### src/rtl/stopwatch_ctrl_pkg.sv
// Shared state codes, BCD widths and the BCD increment helper for the stopwatch controller.
package stopwatch_ctrl_pkg;

    localparam int unsigned BCD_W = 4;

    typedef logic [BCD_W-1:0] bcd_t;

    localparam logic [1:0] SW_IDLE  = 2'd0;
    localparam logic [1:0] SW_RUN   = 2'd1;
    localparam logic [1:0] SW_PAUSE = 2'd2;
    localparam logic [1:0] SW_LAP   = 2'd3;

    localparam bcd_t SEC_ONES_MAX = 4'd9;
    localparam bcd_t SEC_TENS_MAX = 4'd5;
    localparam bcd_t MIN_ONES_MAX = 4'd9;
    localparam bcd_t MIN_TENS_MAX = 4'd5;

    function automatic bcd_t bcd_next(input bcd_t q, input logic inc, input bcd_t max);
        bcd_t r;
        r = q;
        if (inc) begin
            r = (q == max) ? '0 : q + 1'b1;
        end
        return r;
    endfunction

endpackage

### src/rtl/stopwatch_ctrl_bcd_digit.sv
// One BCD counter digit rolling over at MAX; carry feeds the next digit's increment.
module stopwatch_ctrl_bcd_digit
    import stopwatch_ctrl_pkg::*;
#(
    parameter bcd_t MAX = 4'd9
) (
    input  logic clk,
    input  logic rst_n,
    input  logic clr,
    input  logic inc,
    output bcd_t q,
    output logic carry
);

    bcd_t q_q, q_d;

    always_comb begin
        q_d = clr ? '0 : bcd_next(q_q, inc, MAX);
    end

    always_ff @(posedge clk or negedge rst_n) begin
        if (!rst_n) begin
            q_q <= '0;
        end else begin
            q_q <= q_d;
        end
    end

    assign q     = q_q;
    assign carry = inc & (q_q == MAX);

endmodule

### src/rtl/stopwatch_ctrl.sv
// Run/pause/lap/clear stopwatch: 1 Hz prescaler, BCD MM:SS counter and lap-freeze display mux.
module stopwatch_ctrl
    import stopwatch_ctrl_pkg::*;
#(
    parameter int unsigned TICK_DIV = 8000000,
    parameter int unsigned PRESC_W  = 23
) (
    input  logic             clk,
    input  logic             rst_n,
    input  logic             btn_ss,
    input  logic             btn_clr,
    input  logic             btn_lap,
    output logic [BCD_W-1:0] sec_ones,
    output logic [BCD_W-1:0] sec_tens,
    output logic [BCD_W-1:0] min_ones,
    output logic [BCD_W-1:0] min_tens,
    output logic             running,
    output logic             lap_hold,
    output logic             tick,
    output logic             wrap
);

    logic               btn_ss_q, btn_clr_q, btn_lap_q;
    logic               ss_ev, clr_ev, lap_ev;
    logic [1:0]         state_q, state_d;
    logic [PRESC_W-1:0] presc_q, presc_d;
    logic               counting, presc_last, tick_w, enter_idle;
    bcd_t               so, st, mo, mt;
    logic               c_so, c_st, c_mo, c_mt;
    logic [15:0]        live, live_next;
    logic [15:0]        lap_latch_q, lap_latch_d;
    logic [15:0]        disp_q, disp_d;

    assign ss_ev  = btn_ss & ~btn_ss_q;
    assign clr_ev = btn_clr & ~btn_clr_q;
    assign lap_ev = btn_lap & ~btn_lap_q;

    assign counting   = (state_q == SW_RUN) || (state_q == SW_LAP);
    assign presc_last = (presc_q == PRESC_W'(TICK_DIV - 1));
    assign tick_w     = counting & presc_last;

    always_comb begin
        state_d = state_q;
        case (state_q)
            SW_IDLE:  if (ss_ev) state_d = SW_RUN;
            SW_RUN:   if (ss_ev) state_d = SW_PAUSE; else if (lap_ev) state_d = SW_LAP;
            SW_LAP:   if (ss_ev) state_d = SW_PAUSE; else if (lap_ev) state_d = SW_RUN;
            SW_PAUSE: if (clr_ev) state_d = SW_IDLE; else if (ss_ev) state_d = SW_RUN;
            default:  state_d = SW_IDLE;
        endcase
    end

    assign enter_idle = (state_q != SW_IDLE) && (state_d == SW_IDLE);

    always_comb begin
        presc_d = presc_q;
        if (enter_idle) begin
            presc_d = '0;
        end else if (counting) begin
            presc_d = presc_last ? '0 : presc_q + 1'b1;
        end
    end

    stopwatch_ctrl_bcd_digit #(.MAX(SEC_ONES_MAX)) u_sec_ones (
        .clk(clk), .rst_n(rst_n), .clr(enter_idle), .inc(tick_w), .q(so), .carry(c_so)
    );
    stopwatch_ctrl_bcd_digit #(.MAX(SEC_TENS_MAX)) u_sec_tens (
        .clk(clk), .rst_n(rst_n), .clr(enter_idle), .inc(c_so), .q(st), .carry(c_st)
    );
    stopwatch_ctrl_bcd_digit #(.MAX(MIN_ONES_MAX)) u_min_ones (
        .clk(clk), .rst_n(rst_n), .clr(enter_idle), .inc(c_st), .q(mo), .carry(c_mo)
    );
    stopwatch_ctrl_bcd_digit #(.MAX(MIN_TENS_MAX)) u_min_tens (
        .clk(clk), .rst_n(rst_n), .clr(enter_idle), .inc(c_mo), .q(mt), .carry(c_mt)
    );

    assign live = {mt, mo, st, so};
    // Lap captures the time as it will be after this edge, so a coincident tick is included.
    assign live_next = {bcd_next(mt, c_mo, MIN_TENS_MAX), bcd_next(mo, c_st, MIN_ONES_MAX),
                        bcd_next(st, c_so, SEC_TENS_MAX), bcd_next(so, tick_w, SEC_ONES_MAX)};

    always_comb begin
        lap_latch_d = lap_latch_q;
        if ((state_q == SW_RUN) && (state_d == SW_LAP)) begin
            lap_latch_d = live_next;
        end
        disp_d = (state_q == SW_LAP) ? lap_latch_q : live;
    end

    always_ff @(posedge clk or negedge rst_n) begin
        if (!rst_n) begin
            btn_ss_q    <= 1'b0;
            btn_clr_q   <= 1'b0;
            btn_lap_q   <= 1'b0;
            state_q     <= SW_IDLE;
            presc_q     <= '0;
            lap_latch_q <= '0;
            disp_q      <= '0;
        end else begin
            btn_ss_q    <= btn_ss;
            btn_clr_q   <= btn_clr;
            btn_lap_q   <= btn_lap;
            state_q     <= state_d;
            presc_q     <= presc_d;
            lap_latch_q <= lap_latch_d;
            disp_q      <= disp_d;
        end
    end

    assign {min_tens, min_ones, sec_tens, sec_ones} = disp_q;
    assign running  = counting;
    assign lap_hold = (state_q == SW_LAP);
    assign tick     = tick_w;
    assign wrap     = c_mt;

endmodule

### config.mk
export PLATFORM = asap7
export DESIGN_NAME = stopwatch_ctrl
export DESIGN_NICKNAME = d
export VERILOG_FILES = /design/src/rtl/stopwatch_ctrl_pkg.sv /design/src/rtl/stopwatch_ctrl_bcd_digit.sv /design/src/rtl/stopwatch_ctrl.sv
export SDC_FILE = /design/constraint.sdc
export NUM_CORES = 1
export LEC_CHECK = 0
export CAP_MARGIN = 20
export CORE_ASPECT_RATIO = 1.2
export CORE_MARGIN = 1
export CORE_UTILIZATION = 63
export CORNER = BC
export CTS_CLUSTER_DIAMETER = 25
export DETAILED_ROUTE_END_ITERATION = 6
export DONT_BUFFER_PORTS = 1
export PLACE_DENSITY = 0.84
export SETUP_SLACK_MARGIN = 2.0
export SLEW_MARGIN = 5
export SYNTH_ARGS = -nofsm -noshare
export SYNTH_HDL_FRONTEND = slang
export SYNTH_SLANG_ARGS = --single-unit
export TNS_END_PERCENT = 50
### constraint.sdc
# times in ps, capacitances in fF
create_clock -name clk -period 255 [get_ports clk]
set_input_delay 51 -clock clk [delete_from_list [all_inputs] [get_ports clk]]
set_output_delay 51 -clock clk [all_outputs]
set_load 2 [all_outputs]
==> impl_results.md, run 1 <==
- Status: complete, but fails checks
- Violated checks: negative setup slack
- Clock-pin slew on the worst setup and hold paths: 27 ps
- Total global routing track utilization: 9.602%
- Wire per inst: 1.771 um
- PortBufs: 0
- Remaining number of nets flagged by the antenna check after routing: 0
- M3 wire length: 560 um
- Number of global-route vias before repair: 3810
- Number of H-tree levels: 3
- Latest clock arrival within the worst-skew pair: 49 ps
- Highest ir drop seen on vdd: 6.793 mV
- Final Util: 73.98%
- IO Count: 25
- Area of the multi-input gates: 27.40 sq um
- Layout Area Growth over Synthesis: 15.72%
- Average cell area after synthesis: 0.1515 sq um
- Number of antenna cells inserted: 0
- # rows: 39
- Final number of setup-violating endpoints: 1
- Maximum number of pins on one net before global-route repair: 77
- Cell Count, Final, Fillers Out: 580
- Initial Util: 63.93%
- Via-per-instance ratio: 6.860
- Post-synth top area share: 48.62%
- Share of the clock period used by the worst path after layout: 110.7%
- Class of the worst hold path: input pin to flop
- Total number of yosys warnings: 1
- Synth area leaders: DFFASRHQNx1_ASAP7_75t_R, OA21x2_ASAP7_75t_R, NAND2x1_ASAP7_75t_R
- Pin slew with the least headroom to its limit: 137.4 ps
- Placed cells: 549
- Critical setup path kind: flop to primary output
- Share of async-settable or async-resettable flops after synthesis: 100.0%
- Area leader, netlist: DFFASRHQNx1_ASAP7_75t_R
- Netlist Area Pre-Place: 59.25 sq um
- Area of all placed cells without fillers: 68.57 sq um
- CTS Buffer Depth: 2
- Instance area after placement: 65.39 sq um
- Final hold vios: 0
- Power density relative to cell area: 17020 nW/um^2
- Synth cell types: 33
- Number of cells produced by synthesis: 391
- Chip width: 10.85 um
- Max stage delay cell, worst path: DFFASRHQNx1_ASAP7_75t_R
- Routed wire length: 1027 um
- Global-route wire length before repair: 1740 um
- Peak fanout along the critical path: 2
- Initial DRC Count: 116
- Share of post-route cells with drive strength above 1: 27.49%
- Ordered cell list for the critical path: NOR3x1 -> AND5x1 -> AND5x1 -> AND5x1 -> AND4x1
- Routability cong.: 0.6116
- CTS tree: done
- Cell types with the highest counts after synthesis: DFFASRHQNx1_ASAP7_75t_R, INVx1_ASAP7_75t_R, NAND2x1_ASAP7_75t_R
- Placeable core region: 92.69 sq um
- Setup repair after global routing missed its margin: yes
- Number of violations of the max-capacitance limit: 0
- Clock net sink count: 76
- Final worst-path setup slack: -27.26 ps
- Net count, final: 502
- Grt ovf: 0
- M2 routed wirelength after detailed routing: 330 um
- Maximum clock frequency: 3543 MHz
- Remaining DRCs: 0
- Worst path arrival time: 231 ps
- Final critical path time including I/O delays and setup: 282.3 ps
- Vert. Die Dim: 12.62 um
- Total length of routed M4 wires: 108 um
- Via count: 3979
- Root buf cell: BUFx2_ASAP7_75t_R
- Rel. slew slack: 57.07%
- Flip-flop and latch count after synthesis: 76
- Worst setup skew after layout: 4.416 ps
- Predominant post-synthesis flop cell: DFFASRHQNx1_ASAP7_75t_R
- CTS buffer count: 9
- Most numerous cell on the critical path: AND5x1_ASAP7_75t_R
- Required time reported for the critical path endpoint: 204 ps
- Fin. max-slew vios: 0
- Most common cell in the synthesized netlist: DFFASRHQNx1_ASAP7_75t_R
- Smallest hold slack: 11.40 ps
- Largest stage delay, worst path: 50 ps
- DPL Wire Length: 738.4 um
- Total leakage power: 0.03379 uW
- TritonRoute pass-1 iters: 4
- CP Launch Type: flop
- Sequential fraction of the synthesis area: 48.62%
- Sequential standard cell area: 28.81 sq um
- Fillers: 465
- Die Area: 137.0 sq um
- Type of element capturing the critical path: primary output
## worst paths after layout
check                      slack (ps)               to           start  cells after the start
setup / recovery                  -27             wrap     presc_q[21]                      5
hold reg to reg                    47        disp_q[0]  lap_latch_q[0]                      2
hold / removal                     11       state_q[1]          btn_ss                      2
min in group asynchronous          16      presc_q[11]           rst_n                      1
max in group asynchronous         174  u_min_ones.q[0]           rst_n                      2
setup reg to reg                   13   lap_latch_q[9]      state_q[0]                      5
## area by class of cell
cell class                      instances  area share, %
Clock buffer                           14          2.254
Timing Repair Buffer                   35          4.699
Inverter                               42          2.679
Tap cell                               78          3.317
Multi-Input combinational cell        257          39.95
Tie cell                               76          4.848
Sequential cell                        76          42.02
Clock inverter                          2         0.2339
## metrics by stage
step                      setup TNS [ps]  worst slack (ps)  total power, uW
after detailed placement               0             17.62            862.8
after CTS                         -28.72            -28.72             1167
final                             -27.26            -27.26             1167
after floorplan                        0             6.138            819.4
after global routing              -35.74            -35.74             1205
after global placement                 0             18.75            857.1
## critical path: cells and delay by family, from the launching register on
kind,cells,cell delay (ps)
flip-flops,1,50
AND/OR/NAND/NOR,5,132
## metal layers
metal  vias up  GRT usage (%)  share of wire, %
M4          36          2.481                11
M2        2166          19.90                32
M7           -              0                 0
M6           0              0                 0
M3         268          21.07                55
M1        1507              -                 -
M5           2          3.426               2.6
## cell usage in the layout (no fill, tap or decap), types with 2 or more instances in the layout
cell type / instances
INVx1_ASAP7_75t_R: 42
OR2x2_ASAP7_75t_R: 7
XOR2x2_ASAP7_75t_R: 5
AND5x1_ASAP7_75t_R: 7
XNOR2x2_ASAP7_75t_R: 7
AND3x1_ASAP7_75t_R: 29
NOR3x1_ASAP7_75t_R: 2
OA31x2_ASAP7_75t_R: 6
AND2x2_ASAP7_75t_R: 17
TIEHIx1_ASAP7_75t_R: 76
BUFx3_ASAP7_75t_R: 26
AOI21x1_ASAP7_75t_R: 3
OR3x1_ASAP7_75t_R: 18
NOR2x1_ASAP7_75t_R: 15
AO31x2_ASAP7_75t_R: 4
NAND3x1_ASAP7_75t_R: 2
OA211x2_ASAP7_75t_R: 7
BUFx8_ASAP7_75t_R: 2
OAI21x1_ASAP7_75t_R: 9
BUFx2_ASAP7_75t_R: 17
AO221x1_ASAP7_75t_R: 2
OR4x1_ASAP7_75t_R: 12
OA21x2_ASAP7_75t_R: 33
AOI211x1_ASAP7_75t_R: 2
NAND2x1_ASAP7_75t_R: 34
AND4x1_ASAP7_75t_R: 13
BUFx12_ASAP7_75t_R: 2
OR5x1_ASAP7_75t_R: 7
AO21x1_ASAP7_75t_R: 11
DFFASRHQNx1_ASAP7_75t_R: 76
## power breakdown
group	internal, uW	switching, uW	total, uW
clock network	145	155	299
registers	453	72.2	526
logic	171	171	342
## kinds of logic (layout without fill, tap and decap cells)
logic type      after synthesis  count (layout)  share of synthesized area [%]
flops                        76              76                          48.62
compound gates               81              81                          16.83
other cells                   1              76                        0.07382
simple gates                163             163                          25.86
buf+inv                      57              93                          5.069
xor+xnor                     13              13                          3.543
## sequential cells by signal (all words and copies together) (netlist names)
| name | cells |
|---|---|
| state_q | 2 |
| u_sec_ones.q | 4 |
| presc_q | 23 |
| u_min_tens.q | 4 |
| u_sec_tens.q | 4 |
| btn_ss_q | 1 |
| btn_lap_q | 1 |
| u_min_ones.q | 4 |
| disp_q | 16 |
| lap_latch_q | 16 |
| btn_clr_q | 1 |
## what timing repair did
| item | in CTS | in global routing |
|---|---|---|
| setup endpoints to repair | 2 | 3 |
| setup buffers | 7 | 0 |
| gates resized for setup | 0 | 2 |
| hold endpoints to repair | 79 | 0 |
| hold buffers | 7 | 0 |
| pin swaps | 4 | 1 |
No activity file was read; power rests on OpenSTA's default activity.
==> run 2, diff against run 1 <==
--- a/config.mk
+++ b/config.mk
@@ -14,6 +14,7 @@
 export DETAILED_ROUTE_END_ITERATION = 6
 export DONT_BUFFER_PORTS = 1
 export PLACE_DENSITY = 0.84
+export REMOVE_ABC_BUFFERS = 1
 export SETUP_SLACK_MARGIN = 2.0
 export SLEW_MARGIN = 5
 export SYNTH_ARGS = -nofsm -noshare
==> run 2 against run 1 <==
Compared with the run above:
- the flow still finishes with violations (negative setup slack)
- flip-flop and latch count unchanged
- wire length increased by 2.2%
- die area unchanged
- setup slack improved by 0.23 ps
- core utilization increased by 0.35 points
- hold slack got worse by 4.7 ps
- final area increased by 0.47%
- maximum frequency about the same
- sequential share of layout area decreased by 0.20 points
- clock skew decreased by 0.14 ps
- largest cell class unchanged
==> impl_results.md, run 2 (synthesized netlist as in run 1, its figures left out) <==
- Class of the worst hold path: input pin to asynchronous set/reset pin
- Peak fanout along the critical path: 2 (unchanged)
- Violated checks: negative setup slack
- Required time reported for the critical path endpoint: 204 ps (about the same)
- TritonRoute pass-1 iters: 4 (unchanged)
- Final number of setup-violating endpoints: 1 (unchanged)
- Initial DRC Count: 99 (-15%)
- Total global routing track utilization: 9.676% (+0.074 points)
- Vert. Die Dim: 12.62 um (unchanged)
- Most frequent cells in the layout: DFFASRHQNx1_ASAP7_75t_R, TIEHIx1_ASAP7_75t_R, INVx1_ASAP7_75t_R
- Max FFs per register: 23 (unchanged)
- Share of the clock period used by the worst path after layout: 110.6% (about the same)
- Placeable core region: 92.69 sq um (unchanged)
- CTS tree: done
- Worst path arrival time: 231 ps (about the same)
- Maximum number of pins on one net before global-route repair: 77 (unchanged)
- Via count: 4046 (+1.7%)
- Final critical path time including I/O delays and setup: 282.0 ps (-0.2308 ps)
- Clock net sink count: 76 (unchanged)
- Cell Count, Final, Fillers Out: 580 (unchanged)
- Placed cells: 545 (-0.73%)
- Final worst-path setup slack: -27.03 ps (+0.2308 ps)
- Type of element capturing the critical path: primary output
- Via-per-instance ratio: 6.976 (+1.7%)
- M3 wire length: 595 um (+6.3%)
- Die Area: 137.0 sq um (unchanged)
- Total length of routed M4 wires: 104 um (-3.7%)
- Maximum clock frequency: 3546 MHz (about the same)
- Pin slew with the least headroom to its limit: 97.13 ps (-40.25 ps)
- Routed wire length: 1050 um (+2.2%)
- Layout Area Growth over Synthesis: 16.26%
- Number of violations of the max-capacitance limit: 0 (unchanged)
- Initial Util: 63.93% (unchanged)
- Fillers: 423 (-9.0%)
- Biggest registers after layout: presc_q: 23 flops, disp_q: 16 flops, lap_latch_q: 16 flops
- CTS buffer count: 9 (unchanged)
- Smallest hold slack: 6.670 ps (-4.733 ps)
- Root buf cell: BUFx2_ASAP7_75t_R
- Net count, final: 502 (unchanged)
- Remaining number of nets flagged by the antenna check after routing: 0 (unchanged)
- Number of H-tree levels: 3 (unchanged)
- Share of post-route cells with drive strength above 1: 27.69% (+0.20 points)
- Origin of the critical flop-to-flop path: presc_q[10]
- CP Launch Type: flop
- Status: complete, but fails checks
- Total leakage power: 0.03412 uW (+0.98%)
- Start point of the critical path: presc_q[19]
- Largest Register: presc_q
- Wire per inst: 1.810 um (+2.2%)
- Clock-pin slew on the worst setup and hold paths: 27 ps (about the same)
- Routability cong.: 0.5700 (-6.8%)
- M2 routed wirelength after detailed routing: 324 um (-1.8%)
- Remaining DRCs: 0 (unchanged)
- Number of antenna cells inserted: 0 (unchanged)
- CTS Buffer Depth: 2 (unchanged)
- # rows: 39 (unchanged)
- Setup repair after global routing missed its margin: yes
- Fin. max-slew vios: 0 (unchanged)
- Worst flop-to-flop path endpoint: presc_q[20]
- Rel. slew slack: 69.65% (+13 points)
- Global-route wire length before repair: 1760 um (+1.1%)
- Critical setup path kind: flop to primary output
- Chip width: 10.85 um (unchanged)
- Highest ir drop seen on vdd: 7.762 mV (+14%)
- Total power draw: 1167 uW (about the same)
- PortBufs: 0 (unchanged)
- Final hold vios: 0 (unchanged)
- Worst setup skew after layout: 4.273 ps (-0.1430 ps)
- Sum of negative setup slack: -27.03 ps (+0.2308 ps)
- Number of global-route vias before repair: 3810 (unchanged)
- IO Count: 25 (unchanged)
- Logic depth of the worst register-to-register path: 5 (unchanged)
- DPL Wire Length: 738.9 um (about the same)
- End point of the critical path: wrap
- Register-to-register setup slack: 14 ps (about the same)
- Grt ovf: 0 (unchanged)
- Latest clock arrival within the worst-skew pair: 47 ps (about the same)
- Power density relative to cell area: 16940 nW/um^2 (-0.45%)
-- run 2: worst min-delay path by stage --
stage / startpoint / end / slack, ps / depth (start not counted)
after floorplan: rst_n / btn_clr_q / 34 / 0
after global placement: rst_n / disp_q[7] / 36 / 0
after detailed placement: rst_n / disp_q[7] / 35 / 0
after CTS: btn_ss / state_q[1] / 9 / 2
after global routing: rst_n / disp_q[6] / 3 / 2
final: rst_n / lap_latch_q[6] / 7 / 2
-- run 2: report_power, final --
| part | leakage (uW) | internal, uW | total, uW | switching [uW] |
|---|---|---|---|---|
| clock network | 0.00131 | 145 | 298 | 154 |
| logic | 0.0248 | 172 | 347 | 175 |
| registers | 0.00803 | 453 | 522 | 68.9 |
-- run 2: area by class of cell --
| cell class | count | area (sq um) | share of cell area, % |
|---|---|---|---|
| clock inverters | 2 | 0.1604 | 0.2328 |
| tie cells | 76 | 3.324 | 4.825 |
| repair buffers | 35 | 3.528 | 5.122 |
| multi-input cells | 257 | 27.40 | 39.77 |
| clock buffers | 14 | 1.545 | 2.243 |
| inverters | 42 | 1.852 | 2.688 |
| well taps | 78 | 2.274 | 3.302 |
| flip-flops and latches | 76 | 28.81 | 41.82 |
-- run 2: per-stage QoR --
step	cell area, sq um	utilization [%]	setup WS, ps
after global placement	65.16	70.30	19.56
after CTS	68.00	73.37	-27.95
final	68.89	74.33	-27.03
after floorplan	61.37	-	6.127
after detailed placement	65.16	70.30	18.13
after global routing	68.89	74.33	-35.33
-- run 2: per-layer routing --
layer  vias up  part of all wire, %  GRT usage [%]
M7           -                    0              0
M6           0                    0              0
M5           0                  2.4          2.949
M4          28                  9.9          2.654
M3         281                   57          22.06
M2        2231                   31          19.33
M1        1506                    -              -
-- run 2: critical path, stage by stage, from the launching register on --
cell and delay [ps]:
DFFASRHQNx1_ASAP7_75t_R 51, NOR3x1_ASAP7_75t_R 13, AND5x1_ASAP7_75t_R 28, AND5x1_ASAP7_75t_R 32, AND5x1_ASAP7_75t_R 29, AND4x1_ASAP7_75t_R 30
-- run 2: what timing repair did --
action | in CTS | in global routing
pin swaps | 2 | 0
gates resized for setup | 1 | 0
setup buffers | 7 | 2
endpoints found under the hold margin | 79 | 4
hold buffers | 7 | 1
setup endpoints to repair | 1 | 1
==> run 3, diff against run 2 <==
--- a/config.mk
+++ b/config.mk
@@ -13,7 +13,7 @@
 export CTS_CLUSTER_DIAMETER = 25
 export DETAILED_ROUTE_END_ITERATION = 6
 export DONT_BUFFER_PORTS = 1
-export PLACE_DENSITY = 0.84
+export PLACE_DENSITY = 0.81
 export REMOVE_ABC_BUFFERS = 1
 export SETUP_SLACK_MARGIN = 2.0
 export SLEW_MARGIN = 5
==> run 3 against run 2 <==
Compared with the run above:
- the run still ends with negative setup slack unresolved
- critical path depth did not move
- count of clock-buffer cells in the layout fell by 3
- hold slack improved by 3.9 ps
- sequential share of layout area barely moved
- setup slack got worse by 0.54 ps
- power fell by 3.1%
- sequential power rose by 0.8%
- clock skew rose by 1.1 ps
- via count rose by 2.0%
- critical path type unchanged
- highest routed layer unchanged
==> impl_results.md, run 3 (synthesized netlist as in run 1, its figures left out) <==
- Grt ovf: 0 (unchanged)
- Status: complete, but fails checks
- Required time reported for the critical path endpoint: 204 ps (about the same)
- Max FFs per register: 23 (unchanged)
- Global-route wire length before repair: 1785 um (+1.4%)
- Most frequent cells in the layout: DFFASRHQNx1_ASAP7_75t_R, TIEHIx1_ASAP7_75t_R, INVx1_ASAP7_75t_R
- Area of all placed cells without fillers: 68.86 sq um (about the same)
- IO Count: 25 (unchanged)
- Remaining number of nets flagged by the antenna check after routing: 0 (unchanged)
- Fillers: 470 (+11%)
- Share of the clock period used by the worst path after layout: 110.8% (+0.21 points)
- Power density relative to cell area: 16410 nW/um^2 (-3.1%)
- Via count: 4126 (+2.0%)
- DPL Wire Length: 735.2 um (-0.50%)
- Layout Area Growth over Synthesis: 16.22% (about the same)
- Chip width: 10.85 um (unchanged)
- Initial Util: 63.93% (unchanged)
- Via-per-instance ratio: 7.053 (+1.1%)
- Latest clock arrival within the worst-skew pair: 49 ps (+2 ps)
- Routability cong.: 0.6001 (+5.3%)
- Clock net sink count: 76 (unchanged)
- Maximum number of pins on one net before global-route repair: 77 (unchanged)
- Type of element capturing the critical path: primary output
- PortBufs: 0 (unchanged)
- Net count, final: 507 (+1.0%)
- Share of post-route cells with drive strength above 1: 28.21% (+0.52 points)
- Worst path arrival time: 232 ps (about the same)
- Wire per inst: 1.872 um (+3.4%)
- Number of violations of the max-capacitance limit: 0 (unchanged)
- Clock-pin slew on the worst setup and hold paths: 29 ps (+2 ps)
- Placeable core region: 92.69 sq um (unchanged)
- Maximum clock frequency: 3539 MHz (-0.19%)
- Sequential standard cell area: 28.81 sq um (unchanged)
- Initial DRC Count: 131 (+32%)
- CTS tree: done
- Remaining DRCs: 0 (unchanged)
- Violated checks: negative setup slack
- Total leakage power: 0.03414 uW (about the same)
- Worst setup skew after layout: 5.343 ps (+1.070 ps)
- Total global routing track utilization: 9.860% (+0.18 points)
- Highest ir drop seen on vdd: 6.970 mV (-10%)
- Most numerous cell on the critical path: AND5x1_ASAP7_75t_R
- Peak fanout along the critical path: 2 (unchanged)
- CP Launch Type: flop
- Fin. max-slew vios: 0 (unchanged)
- Pre-CTS setup slack: 18.38 ps (+0.2487 ps)
- # rows: 39 (unchanged)
- Pin slew with the least headroom to its limit: 92.23 ps (-4.897 ps)
- CTS Buffer Depth: 2 (unchanged)
- Largest stage delay, worst path: 51 ps (about the same)
- Critical setup path kind: flop to primary output
- Area of the multi-input gates: 27.40 sq um (unchanged)
- Final hold vios: 0 (unchanged)
- Smallest hold slack: 10.54 ps (+3.873 ps)
- Number of global-route vias before repair: 3745 (-1.7%)
- CTS buffer count: 9 (unchanged)
- Setup repair after global routing missed its margin: yes
- Class of the worst hold path: input pin to flop
- Biggest registers after layout: presc_q: 23 flops, disp_q: 16 flops, lap_latch_q: 16 flops
- Instance area after placement: 65.13 sq um (about the same)
- Final number of setup-violating endpoints: 1 (unchanged)
- Routed wire length: 1095 um (+4.3%)
- Ordered cell list for the critical path: NOR3x1 -> AND5x1 -> AND5x1 -> AND5x1 -> AND4x1
- TritonRoute pass-1 iters: 4 (unchanged)
- Number of H-tree levels: 3 (unchanged)
- Die Area: 137.0 sq um (unchanged)
- Max stage delay cell, worst path: DFFASRHQNx1_ASAP7_75t_R
- Final critical path time including I/O delays and setup: 282.6 ps (+0.5386 ps)
- Final worst-path setup slack: -27.57 ps (-0.5386 ps)
- Number of antenna cells inserted: 0 (unchanged)
- Root buf cell: BUFx2_ASAP7_75t_R
- Rel. slew slack: 71.18% (+1.5 points)
- Vert. Die Dim: 12.62 um (unchanged)
- Largest Register: presc_q
-- run 3: cell count changes in the layout (fill, tap and decap cells not counted), sizes merged --
cell	before	now
INV	44	47
BUF	49	51
-- run 3: worst paths after layout --
path                           startpoint  slack, ps           to  cells after the start
min                                btn_ss         11   state_q[0]                      2
max in group asynchronous           rst_n        185   presc_q[6]                      4
min reg2reg                lap_latch_q[5]         48    disp_q[5]                      2
max reg2reg                   presc_q[10]         12  presc_q[20]                      5
max                           presc_q[21]        -28         wrap                      5
min in group asynchronous           rst_n         20    disp_q[6]                      3
-- run 3: final cells by class --
cell class | count | area share (%)
clock buffers | 11 | 1.397
clock inverters | 5 | 0.6140
inverters | 42 | 2.668
multi-input cells | 257 | 39.78
flip-flops and latches | 76 | 41.84
well taps | 78 | 3.303
tie cells | 76 | 4.827
repair buffers | 40 | 5.568
-- run 3: stage by stage --
stage	total power [uW]	setup TNS (ps)	std cells	utilization [%]
after floorplan	818.3	0	451	-
after global placement	855.7	0	546	70.27
after detailed placement	861.8	0	546	70.27
after CTS	1127	-27.74	579	73.26
after global routing	1169	-35.69	585	74.30
final	1130	-27.57	585	74.30
-- run 3: critical path: cells and delay by family, from the launching register on --
kind / cells / cell delay [ps]
DFF: 1 / 51
and+or+nand+nor: 5 / 132
-- run 3: where the power goes --
part / switching [uW] / internal [uW]
logic: 173 / 175
clock network: 165 / 91.7
registers: 72.4 / 453
-- run 3: metal layers --
metal  share of wire (%)  GRT usage [%]  wire length (um)
M5                   2.9          3.336                32
M7                     0              0                 0
M4                    10          2.222               110
M2                    32          20.80               347
M3                    55          21.71               606
M6                     0              0                 0
-- run 3: what timing repair did --
| item | in CTS | in global routing |
|---|---|---|
| endpoints found under the setup margin | 2 | 1 |
| endpoints found under the hold margin | 79 | 2 |
| pin swaps | 3 | 1 |
| gates resized for setup | 0 | 0 |
| hold buffers | 7 | 2 |
| setup buffers | 10 | 2 |
